[src/rtl/if_prefetch.sv]
// Instruction prefetch unit: issues one instruction-memory read at a time,
// queues returned words with their PCs in a small FIFO, and flushes or
// redirects on a taken branch from decode.
module if_prefetch #(
  parameter int DEPTH = 4
) (
  input  logic        clk,
  input  logic        reset,
  output logic        imem_req,
  output logic [63:0] imem_addr,
  input  logic        imem_ack,
  input  logic [31:0] imem_data,
  input  logic        Brtaken,
  input  logic [63:0] branch_target,
  output logic [31:0] instru,
  output logic [63:0] instru_pc,
  output logic        instru_valid,
  input  logic        instru_ready
);

  localparam int AW = (DEPTH > 1) ? $clog2(DEPTH) : 1;
  localparam logic [AW:0] DEPTH_C = (AW+1)'(DEPTH);

  typedef enum logic [1:0] {IDLE, REQ, DROP} state_t;

  state_t       state_reg, state_next;
  logic         imem_req_reg, imem_req_next;
  logic [63:0]  imem_addr_reg, imem_addr_next;
  logic [63:0]  fetch_pc_reg, fetch_pc_next;
  logic [AW-1:0] wr_ptr_reg, rd_ptr_reg;
  logic [AW:0]  count_reg;
  logic         push, pop;
  logic [63:0]  target_aligned;

  logic [31:0]  data_mem [DEPTH];
  logic [63:0]  pc_mem   [DEPTH];

  // Redirect target is always word aligned; the low two bits are ignored.
  assign target_aligned = branch_target & ~64'd3;

  assign instru_valid = (count_reg != '0);
  assign instru       = instru_valid ? data_mem[rd_ptr_reg] : '0;
  assign instru_pc    = instru_valid ? pc_mem[rd_ptr_reg]   : '0;
  assign imem_req     = imem_req_reg;
  assign imem_addr    = imem_addr_reg;

  // A redirect takes priority over any consumer pop in the same cycle.
  assign pop = instru_valid && instru_ready && !Brtaken;

  // Next-state logic: one request in flight, DROP swallows a stale response.
  always_comb begin
    state_next     = state_reg;
    imem_req_next  = imem_req_reg;
    imem_addr_next = imem_addr_reg;
    fetch_pc_next  = fetch_pc_reg;
    push           = 1'b0;
    case (state_reg)
      IDLE: begin
        if (Brtaken) begin
          fetch_pc_next = target_aligned;
        end else if (count_reg < DEPTH_C) begin
          state_next     = REQ;
          imem_req_next  = 1'b1;
          imem_addr_next = fetch_pc_reg;
        end
      end
      REQ: begin
        if (imem_ack) begin
          state_next    = IDLE;
          imem_req_next = 1'b0;
          if (Brtaken) begin
            fetch_pc_next = target_aligned;
          end else begin
            push          = 1'b1;
            fetch_pc_next = fetch_pc_reg + 64'd4;
          end
        end else if (Brtaken) begin
          state_next    = DROP;
          fetch_pc_next = target_aligned;
        end
      end
      DROP: begin
        if (Brtaken) fetch_pc_next = target_aligned;
        if (imem_ack) begin
          state_next    = IDLE;
          imem_req_next = 1'b0;
        end
      end
      default: begin
        state_next    = IDLE;
        imem_req_next = 1'b0;
      end
    endcase
  end

  // Control and request registers.
  always_ff @(posedge clk or negedge reset) begin
    if (!reset) begin
      state_reg     <= IDLE;
      imem_req_reg  <= 1'b0;
      imem_addr_reg <= '0;
      fetch_pc_reg  <= '0;
    end else begin
      state_reg     <= state_next;
      imem_req_reg  <= imem_req_next;
      imem_addr_reg <= imem_addr_next;
      fetch_pc_reg  <= fetch_pc_next;
    end
  end

  // FIFO occupancy and pointers; a redirect empties the queue.
  always_ff @(posedge clk or negedge reset) begin
    if (!reset) begin
      wr_ptr_reg <= '0;
      rd_ptr_reg <= '0;
      count_reg  <= '0;
    end else if (Brtaken) begin
      wr_ptr_reg <= '0;
      rd_ptr_reg <= '0;
      count_reg  <= '0;
    end else begin
      if (push) wr_ptr_reg <= wr_ptr_reg + 1'b1;
      if (pop)  rd_ptr_reg <= rd_ptr_reg + 1'b1;
      if (push && !pop)      count_reg <= count_reg + 1'b1;
      else if (pop && !push) count_reg <= count_reg - 1'b1;
    end
  end

  // FIFO storage; contents are don't-care while count is zero.
  always_ff @(posedge clk) begin
    if (push) begin
      data_mem[wr_ptr_reg] <= imem_data;
      pc_mem[wr_ptr_reg]   <= imem_addr_reg;
    end
  end

endmodule

[config.mk]
export PLATFORM = ihp-sg13g2
export DESIGN_NAME = if_prefetch
export DESIGN_NICKNAME = d
export VERILOG_FILES = /design/src/rtl/if_prefetch.sv
export SDC_FILE = /design/constraint.sdc
export NUM_CORES = 1
export LEC_CHECK = 0
export BUFFER_PORTS_ARGS = -buffer_cell sg13g2_buf_2
export CAP_MARGIN = 20
export CELL_PAD_IN_SITES_DETAIL_PLACEMENT = 1
export CELL_PAD_IN_SITES_GLOBAL_PLACEMENT = 2
export CORE_MARGIN = 25
export CORE_UTILIZATION = 36
export DETAILED_ROUTE_END_ITERATION = 8
export PLACE_DENSITY = 0.66
export SLEW_MARGIN = 10
export SYNTH_ARGS = -nofsm -noshare
export SYNTH_HDL_FRONTEND = slang
export SYNTH_SLANG_ARGS = --single-unit
[constraint.sdc]
create_clock -name clk -period 4 [get_ports clk]
set_input_delay 0 -clock clk [delete_from_list [all_inputs] [get_ports clk]]
set_output_delay 0 -clock clk [all_outputs]
set_load 0.005 [all_outputs]
==> results of run 1 <==
-- power by group --
group,internal (uW),switching [uW]
logic,1390,744
registers,8400,531
clock network,3550,1710
-- cell type report --
| class | instances | area (um^2) |
|---|---|---|
| fillers | 7859 | 70800 |
| flip-flops and latches | 522 | 25600 |
| multi-input cells | 1097 | 17400 |
| repair buffers | 552 | 5410 |
| clock buffers | 98 | 4450 |
| tie cells | 384 | 2790 |
| inverters | 19 | 103 |
-- Yosys cell counts, drive strengths merged --
cell / number
dfrbpq: 522
mux2: 453
buf: 271
nor2b: 111
mux4: 96
nor2: 58
o21ai: 48
nand3: 44
nand2: 36
nand4: 36
a21oi: 31
a22oi: 28
nor4: 23
and2: 21
inv: 19
and4: 17
xor2: 16
nor3: 13
xnor2: 13
nand2b: 11
and3: 9
or4: 9
or2: 8
a221oi: 6
or3: 6
a21o: 2
nand3b: 2
tiehi: 1
-- metal layers --
layer	vias up	routed length, um
Metal5	-	81
Metal4	9	855
Metal1	8421	-
Metal3	99	45400
Metal2	7609	54000
-- worst min-delay path, cell delays in order --
cell           delay, ns
dlygate4sd3_1       0.36
buf_2               0.09
nand2_1             0.04
o21ai_1             0.04
-- through the flow --
step	cells	total power, uW	util	cell area, um^2	hold slack (ns)
4_1_cts	2672	16500	0.440	55700	0.161
3_5_place_dp	2475	11100	0.392	49600	0.195
6_report	2672	16300	0.440	55700	0.225
3_3_place_gp	2475	11000	0.392	49600	0.187
5_1_grt	2672	16900	0.440	55700	0.172
2_1_floorplan	2293	10400	-	48600	0.0956
-- cells by family after synthesis --
group / Yosys count / synth area share
multiplexers: 549 / 0.259
flip-flops: 522 / 0.558
AND/OR/NAND/NOR: 404 / 0.0861
buffers and inverters: 290 / 0.0628
AO/OA/AOI/OAI: 115 / 0.0249
XOR/XNOR: 29 / 0.00918
other: 1 / 0.000158
-- how the worst max path moves through the flow --
stage                startpoint          endpoint  slack, ns  cells past startpoint
2_1_floorplan  fetch_pc_reg[38]  fetch_pc_reg[53]       2.70                      9
3_3_place_gp       state_reg[1]     pc_mem[0][18]       1.45                      7
3_5_place_dp       state_reg[1]     pc_mem[0][21]       1.48                      7
4_1_cts            state_reg[1]     pc_mem[0][21]       1.47                      7
5_1_grt            state_reg[1]     pc_mem[0][18]       1.31                      7
6_report           state_reg[0]  fetch_pc_reg[59]       1.52                      8
==> summary.md, run 1 <==
| Metric | Value |
|---|---|
| Cell area power density | slightly below 300 nW/um^2 |
| Slowest stage delay, CP | 0.45 ns |
| Reg2reg end | fetch_pc_reg[59] |
| Yosys cell types | 36 |
| CTS resizes | 0 |
| Reg-to-reg startpoint | state_reg[0] |
| RSZ-0062 raised after global routing | no |
| Setup TNS Final | 0 ns |
| # setup viols final | 0 |
| Count of final hold-check violations | 0 |
| Yosys warning count | 1 |
| Avg Inst Size Synth | between 20 and 25 um^2 |
| Slowest-stage cell, CP | nor4_2 |
| Final period utilization | 0.619 |
| Largest net degree at the start of global routing | 17 |
| Failing checks | max-fanout violations |
| Initial Util | 0.362 |
| Global Route Metal4 Usage | 0.000608 |
| Post-route ant nets | 0 |
| Initial antenna violation count | 1 |
| Drt pass-1 iters | 4 |
| H-tree depth | 4 |
| Synth Register Bits | approximately 520 |
| CTS tree | built |
| Reg2Reg Setup Slack | roughly 1.5 ns |
| Vias in the first global route | roughly 18000 |
| Register clock-pin slew on the reported worst setup and hold paths | about 0.030 ns |
| Critical Path, Cell by Cell | buf_1 > nand3b_1 > nor4_2 > and3_1 > buf_1 > a21o_1 > nand3_1 > dlygate4sd3_1 |
| Nets | 2760 |
| DR vias/cell | 6.04 |
| First-pass GRT wire length | 148 mm |
| Hold Path Depth | 4 |
| Worst Setup Start Kind | flop |
| Leakage | 4.64 uW |
| Residual DRC | 0 |
| CP Buf/Inv Count | 3 |
| Post-DP HPWL | between 70 and 80 mm |
| Setup Skew | about 0.0063 ns |
| CP dominant cell by count | buf_1 |
| VDD IR max | approximately 5500 uV |
| Hold Buf Count CTS | 99 |
| Global-route usage over all layers | 0.0782 |
| Seq/Total Area, Yosys | 0.558 |
| R2R depth | 8 |
| Root Driver | buf_16 |
| Tightest Hold Check Type | in -> reg |
| Commonest non-fill, non-tap cell in the layout | dfrbpq_1 |
| Die area | about 170000 um^2 |
| Gr ovfl total | 0 |
| Busiest grt layer | Metal2 |
| CTS max path bufs | 3 |
| N_diodes | 0 |
| Metal2 usage in global routing | 0.189 |
| Outcome | finished with violations |
| Largest register FFs | roughly 260 |
| Largest area contributor in the netlist | dfrbpq_1 |
| Most frequent cells in the layout | 522 x dfrbpq_1, 453 x mux2_1, 384 x tiehi |
| Worst setup EP type | flop |
| Vias | between 15000 and 20000 |
| Post-Place Worst Slack | between 1 and 1.5 ns |
| Slew headroom | 0.615 |
| Ports | approximately 260 |
| Latest clock arrival within the worst-skew pair | around 0.34 ns |
| Die H | a little over 400 um |
| Mapped Area | roughly 46000 um^2 |
| Synthesized instance count | ~1900 |
| Setup CP Type | reg -> reg |
| N_taps | 0 |
| Top cells by area, synth | dfrbpq_1 56%, mux2_1 18%, mux4_1 8.0%, buf_1 2.3%, nor2b_1 2.2% |
| Worst-margin pin slew | a little under 1 ns |
| Fin crit period | approximately 2.5 ns |
| Final max-slew violation count | 0 |
| Final worst slack | 1.52 ns |
| CTS Sinks | ~520 |
| Synth top area share | 0.558 |
| Share of layout cells above drive strength 1 | 0.144 |
| Metal3 Resource Use GR | 0.128 |
| Crit-path max FO | 8 |
| Hold worst-path end | fetch_pc_reg[5] |
| Avg WL per Cell | about 38 um |
| Core area | approximately 130000 um^2 |
| GPL Wtd Cong | ~0.52 |
| Largest delay contributor family on the critical path | simple AND/OR/NAND/NOR gates |
| Area grow syn2layout | 21.5% |
| TritonCTS Buffers | between 80 and 90 |
| Worst Hold Launch | branch_target[5] |
| WP data required | approximately 4.2 ns |
| Final WL | 100 mm |
| Largest registers | pc_mem x256, data_mem x128 |
| WP data arrival | between 2 and 3 ns |
| Postcts setup bufs | 0 |
| Fmax | approximately 0.4 GHz |
| FP Rows | 94 |
| Die W | 407 um |
| PortBufs | 260 |
| Max_cap viols | 0 |
| Largest Register | pc_mem |
| Pins over their fanout limit | 1 |
| Drt initial violations | around 600 |
Note: power is estimated with default switching activity, not from simulation.
==> inputs of run 2 (changes only) <==
- PLACE_DENSITY: 0.66 -> 0.69
- clock period: 4 -> 2.05 ns (I/O delays scaled with it)
==> summary.md, run 2 (same netlist as run 1, synthesis figures left out) <==
| Metric | Value |
|---|---|
| WP data required | 2.27 ns (-1.95 ns) |
| Largest register FFs | 256 (unchanged) |
| Slew headroom | 0.827 (+0.213) |
| Switching share of power | 0.183 (about the same) |
| First-pass GRT wire length | 149 mm (+0.53%) |
| Clk pwr share | 0.322 (about the same) |
| DR vias/cell | 6.00 (-0.61%) |
| Max_cap viols | 0 (unchanged) |
| Largest registers | pc_mem x256, data_mem x128 |
| Post-route ant nets | 0 (unchanged) |
| Global-route usage over all layers | 0.0790 (+0.000824) |
| CTS tree | built |
| P_int | 26100 uW (+95%) |
| Post-DP HPWL | 77.2 mm (+0.33%) |
| Sequential share of power | 0.546 (about the same) |
| Largest Register | pc_mem |
| Avg WL per Cell | 37.4 um (-0.39%) |
| Failing checks | max-fanout violations |
| Post-route cell area | 56300 um^2 (+1.0%) |
| Die area | 166000 um^2 (unchanged) |
| WP data arrival | 2.11 ns (-0.59 ns) |
| VDD IR max | 6960 uV (+26%) |
| Final period utilization | 0.922 (+0.302) |
| Largest net degree at the start of global routing | 17 (unchanged) |
| Worst setup EP type | flop |
| Share of layout cells above drive strength 1 | 0.163 (+0.0186) |
| Fin crit period | 1.89 ns (-0.588 ns) |
| # setup viols final | 0 (unchanged) |
| CTS max path bufs | 3 (unchanged) |
| Largest delay contributor family on the critical path | buffers and inverters |
| Setup CP Type | reg -> reg |
| Die H | 407 um (unchanged) |
| Vias | 16268 (+0.81%) |
| Fmax | 0.529 GHz (+31%) |
| Drt pass-1 iters | 4 (unchanged) |
| PortBufs | 260 (unchanged) |
| Commonest non-fill, non-tap cell in the layout | dfrbpq_1 |
| Area grow syn2layout | 22.8% |
| N_diodes | 0 (unchanged) |
| Placement Cell Area | 50200 um^2 (+1.1%) |
| TritonCTS Buffers | 83 (unchanged) |
| Setup TNS Final | 0 ns (unchanged) |
| Initial Util | 0.362 (unchanged) |
| RSZ-0062 raised after global routing | no |
| Metal4 Wirelength | 920 um (+7.6%) |
| CP Buf/Inv Count | 3 (unchanged) |
| Cell area power density | 566 nW/um^2 (+93%) |
| Sw Pwr | 5820 uW (+95%) |
| Worst Setup Start Kind | flop |
| Final max-slew violation count | 0 (unchanged) |
| Latest clock arrival within the worst-skew pair | 0.34 ns (about the same) |
| Critical path depth | 8 (unchanged) |
| Setup Skew | 0.00728 ns (+0.000990 ns) |
| Residual DRC | 0 (unchanged) |
| CTS Sinks | 522 (unchanged) |
| Ports | 263 (unchanged) |
| Metal2 WL | 53.4 mm (-1.2%) |
| Count of final hold-check violations | 0 (unchanged) |
| Tightest Hold Check Type | in -> async |
| FP Rows | 94 (unchanged) |
| Slowest stage delay, CP | 0.39 ns (-0.06 ns) |
| Root Driver | buf_16 |
| Vias in the first global route | 18554 (+1.1%) |
| Leakage | 4.60 uW (-0.73%) |
| Core area | 127000 um^2 (unchanged) |
| Worst-margin pin slew | 0.433 ns (-0.533 ns) |
| R2R depth | 8 (unchanged) |
| Pins over their fanout limit | 1 (unchanged) |
| N_taps | 0 (unchanged) |
| Hold_ws | 0.121 ns (-0.105 ns) |
| Most frequent cells in the layout | 522 x dfrbpq_1, 453 x mux2_1, 384 x tiehi |
| Die W | 407 um (unchanged) |
| Register clock-pin slew on the reported worst setup and hold paths | 0.03 ns (about the same) |
| H-tree depth | 4 (unchanged) |
| Outcome | finished with violations |
| Nets | 2798 (+1.4%) |
| Initial antenna violation count | 2 (+1) |
| Metal3 wire length | 47.0 mm (+3.6%) |
| Drt initial violations | 602 (unchanged) |
| Core Util, Final | 0.445 (+0.00459) |
| Crit-path max FO | 5 (-3) |
| Comb power frac | 0.132 (about the same) |
| Slowest-stage cell, CP | dlygate4sd3_1 |
| Critical Path, Cell by Cell | nand3b_1 > buf_2 > buf_1 > nor4_2 > nand4_1 > xor2_1 > o21ai_1 > dlygate4sd3_1 |
| GPL Wtd Cong | 0.527 (+1.2%) |
| Gr ovfl total | 0 (unchanged) |
| Final WL | 101 mm (+1.0%) |
==> run 2: cell types whose count changed in the layout (fill, tap and decap cells not counted) <==
cell / delta
and3_2: +1
buf_2: +34
and3_1: -1
buf_8: +10
nor3_1: -1
nor3_2: +1
buf_4: +10
buf_1: -16
==> run 2: area by class of cell <==
class,count,area (um^2)
tie,384,2790
clock buffer,98,4450
sequential,522,25600
fill,7853,70300
multi-input combinational,1097,17400
inverter,19,103
timing repair buffer,590,5980
==> run 2: power groups by stage <==
stage	sequential [uW]	combinational (uW)	clock (uW)
2_1_floorplan	16900	3320	0
3_3_place_gp	17500	4110	0
3_5_place_dp	17600	4140	0
4_1_cts	17400	4300	10400
5_1_grt	17600	4600	10800
6_report	17400	4210	10300
==> run 2: worst paths after layout <==
path	startpoint	endpoint	slack, ns
worst max register to register	state_reg[1]	fetch_pc_reg[15]	0.16
worst min-delay path	reset	imem_addr[30]	0.12
max in group asynchronous	reset	imem_addr[53]	1.39
worst min register to register	fetch_pc_reg[0]	fetch_pc_reg[0]	0.27
worst max-delay path	state_reg[1]	fetch_pc_reg[15]	0.16
min in group clk	branch_target[5]	fetch_pc_reg[5]	0.21
==> run 2: worst register-to-register path, stage delays in order (launching register included) <==
cell	delay, ns
dfrbpq_1	0.20
nand3b_1	0.17
buf_2	0.16
buf_1	0.15
nor4_2	0.26
nand4_1	0.21
xor2_1	0.14
o21ai_1	0.10
dlygate4sd3_1	0.39
==> run 2: routing by layer <==
| metal | part of all wire | up-vias | track usage |
|---|---|---|---|
| Metal5 | 0.00063 | - | 0 |
| Metal4 | 0.0091 | 6 | 0 |
| Metal3 | 0.46 | 121 | 0.133 |
| Metal2 | 0.53 | 7649 | 0.188 |
| Metal1 | - | 8492 | - |
==> run 2: metrics by stage <==
step	setup WS, ns	power [uW]	instances
after global routing	0.00453	33000	2710
after floorplan	0.751	20200	2293
final	0.160	31900	2710
after global placement	0.220	21600	2511
after CTS	0.00126	32200	2708
after detailed placement	0.184	21700	2511
==> run 2: timing repair <==
| item | 4_1_cts | 5_1_grt |
|---|---|---|
| endpoints found under the hold margin | 198 | 0 |
| endpoints found under the setup margin | 0 | 29 |
| hold buffers | 99 | 0 |
| setup buffers | 0 | 2 |
| gates resized for setup | 0 | 3 |
==> inputs of run 3 (changes only) <==
- REMOVE_ABC_BUFFERS: not set -> 1
==> summary.md, run 3 (same netlist as run 1, synthesis figures left out) <==
| Metric | Value |
|---|---|
| Die area | 166000 um^2 (unchanged) |
| N_taps | 0 (unchanged) |
| Metal2 WL | 51.4 mm (-3.7%) |
| Post-DP HPWL | 76.8 mm (-0.44%) |
| Largest Register | pc_mem |
| Vias in the first global route | 18872 (+1.7%) |
| CTS max path bufs | 3 (unchanged) |
| Filler cells | 7846 (-0.089%) |
| Latest clock arrival within the worst-skew pair | 0.34 ns (about the same) |
| WP data required | 2.27 ns (about the same) |
| WP data arrival | 2.07 ns (-0.04 ns) |
| Worst Hold Launch | branch_target[5] |
| Reg2Reg Setup Slack | 0.20 ns (+0.04 ns) |
| Setup crit start | state_reg[0] |
| Core area | 127000 um^2 (unchanged) |
| Post-route ant nets | 0 (unchanged) |
| Drt pass-1 iters | 4 (unchanged) |
| R2R depth | 8 (unchanged) |
| Clk pwr share | 0.322 (about the same) |
| Ports | 263 (unchanged) |
| Outcome | finished with violations |
| Worst Setup Start Kind | flop |
| Crit path capture | fetch_pc_reg[4] |
| Die W | 407 um (unchanged) |
| CTS tree | built |
| DR top layer | Metal5 |
| Largest registers | pc_mem x256, data_mem x128 |
| Root Driver | buf_16 |
| Slew headroom | 0.818 (-0.00944) |
| Setup Skew | 0.00590 ns (-0.00138 ns) |
| Setup CP Type | reg -> reg |
| Final period utilization | 0.904 (-0.0181) |
| Comb power frac | 0.132 (about the same) |
| Dpl cells | 2501 (-0.40%) |
| Fin crit period | 1.85 ns (-0.0371 ns) |
| CTS Sinks | 522 (unchanged) |
| Switching share of power | 0.181 (-0.00121) |
| Fmax | 0.540 GHz (+2.0%) |
| Most frequent cells in the layout | 522 x dfrbpq_1, 453 x mux2_1, 384 x tiehi |
| RSZ-0062 raised after global routing | no |
| Die H | 407 um (unchanged) |
| FP Rows | 94 (unchanged) |
| Global-route usage over all layers | 0.0787 (-0.000271) |
| Crit-path max FO | 8 (+3) |
| Hold_ws | 0.227 ns (+0.106 ns) |
| Area grow syn2layout | 22.6% |
| GPL Wtd Cong | 0.526 (-0.23%) |
| Worst setup EP type | flop |
| H-tree depth | 4 (unchanged) |
| Leakage | 4.60 uW (about the same) |
| P_int | 26100 uW (about the same) |
| PortBufs | 260 (unchanged) |
| Reg2reg end | fetch_pc_reg[4] |
| Initial Util | 0.362 (unchanged) |
| Count of final hold-check violations | 0 (unchanged) |
| Metal3 wire length | 47.8 mm (+1.7%) |
| Largest register FFs | 256 (unchanged) |
| Sequential share of power | 0.547 (about the same) |
| Failing checks | max-fanout violations |
| Register clock-pin slew on the reported worst setup and hold paths | 0.02 ns (about the same) |
| Worst-margin pin slew | 0.456 ns (+0.0237 ns) |
| VDD IR max | 6910 uV (-0.69%) |
| Final max-slew violation count | 0 (unchanged) |
| Core Util, Final | 0.444 (-0.000688) |
| Commonest non-fill, non-tap cell in the layout | dfrbpq_1 |
| Tightest Hold Check Type | in -> reg |
| Residual DRC | 0 (unchanged) |
| Pins over their fanout limit | 1 (unchanged) |
| Drt initial violations | 600 (-0.33%) |
| # setup viols final | 0 (unchanged) |
| Nets | 2791 (-0.25%) |
| Avg WL per Cell | 37.2 um (-0.59%) |
| Metal4 Wirelength | 1.24 mm (+35%) |
| Final WL | 101 mm (-0.85%) |
| N_diodes | 0 (unchanged) |
| DR vias/cell | 6.05 (+0.73%) |
| Largest net degree at the start of global routing | 17 (unchanged) |
| Non-filler instance count after layout | 2703 (-0.26%) |
| Vias | 16345 (+0.47%) |
| TritonCTS Buffers | 83 (unchanged) |
| Reg-to-reg startpoint | state_reg[0] |
| Max_cap viols | 0 (unchanged) |
| Share of layout cells above drive strength 1 | 0.162 (-0.000688) |
| Gr ovfl total | 0 (unchanged) |
| Sw Pwr | 5780 uW (-0.74%) |
| First-pass GRT wire length | 149 mm (+0.41%) |
| Cell area power density | 567 nW/um^2 (about the same) |
| Initial antenna violation count | 0 (-2) |
-- run 3: changes by cell type in the layout (fill, tap and decap cells not counted), sizes merged --
cell / delta
dlygate4sd3: +1
buf: -8
-- run 3: worst min path at each step --
stage                  endpoint  cells after the start
6_report        fetch_pc_reg[5]                      4
5_1_grt         fetch_pc_reg[6]                      4
4_1_cts        fetch_pc_reg[13]                      4
2_1_floorplan      count_reg[1]                      1
3_5_place_dp    fetch_pc_reg[4]                      3
3_3_place_gp    fetch_pc_reg[4]                      3
-- run 3: final cells by class --
| class | instances | area, um^2 | share of cell area |
|---|---|---|---|
| Clock buffer | 98 | 4450 | 0.0791 |
| Inverter | 19 | 103 | 0.00184 |
| Multi-Input combinational cell | 1097 | 17400 | 0.310 |
| Sequential cell | 522 | 25600 | 0.455 |
| Tie cell | 384 | 2790 | 0.0496 |
| Timing Repair Buffer | 583 | 5890 | 0.105 |
-- run 3: through the flow --
| step | worst slack (ns) | power (uW) | TNS (ns) | area [um^2] |
|---|---|---|---|---|
| after floorplan | -3.68 | 20400 | -1304.43 | 45900 |
| after global placement | 0.203 | 21600 | 0 | 50100 |
| after detailed placement | 0.142 | 21700 | 0 | 50100 |
| after CTS | 0.0601 | 32100 | 0 | 56100 |
| after global routing | 0.0439 | 33000 | 0 | 56200 |
| final | 0.198 | 31900 | 0 | 56200 |
-- run 3: metal layers --
layer,GRT usage,up-vias
Metal1,-,8473
Metal2,0.179,7753
Metal3,0.137,113
Metal4,0.00154,6
Metal5,0,-
-- run 3: what timing repair did --
item	4_1_cts	5_1_grt
gates resized for setup	0	2
hold buffers	100	0
endpoints found under the hold margin	199	0
setup endpoints to repair	0	5
setup buffers	0	4
-- run 3: power by group through the flow --
| stage | registers [uW] | clock network (uW) | logic (uW) |
|---|---|---|---|
| after floorplan | 17200 | 0 | 3250 |
| after global placement | 17500 | 0 | 4090 |
| after detailed placement | 17600 | 0 | 4130 |
| after global routing | 17600 | 10700 | 4600 |
| after CTS | 17500 | 10400 | 4300 |
| final | 17400 | 10200 | 4200 |
-- run 3: critical path: stages, from the launching register on --
cell,delay (ns)
dfrbpq_1,0.19
buf_1,0.13
and2_1,0.24
nor2_2,0.23
buf_1,0.24
buf_1,0.21
nand2_1,0.08
o21ai_1,0.04
dlygate4sd3_1,0.37
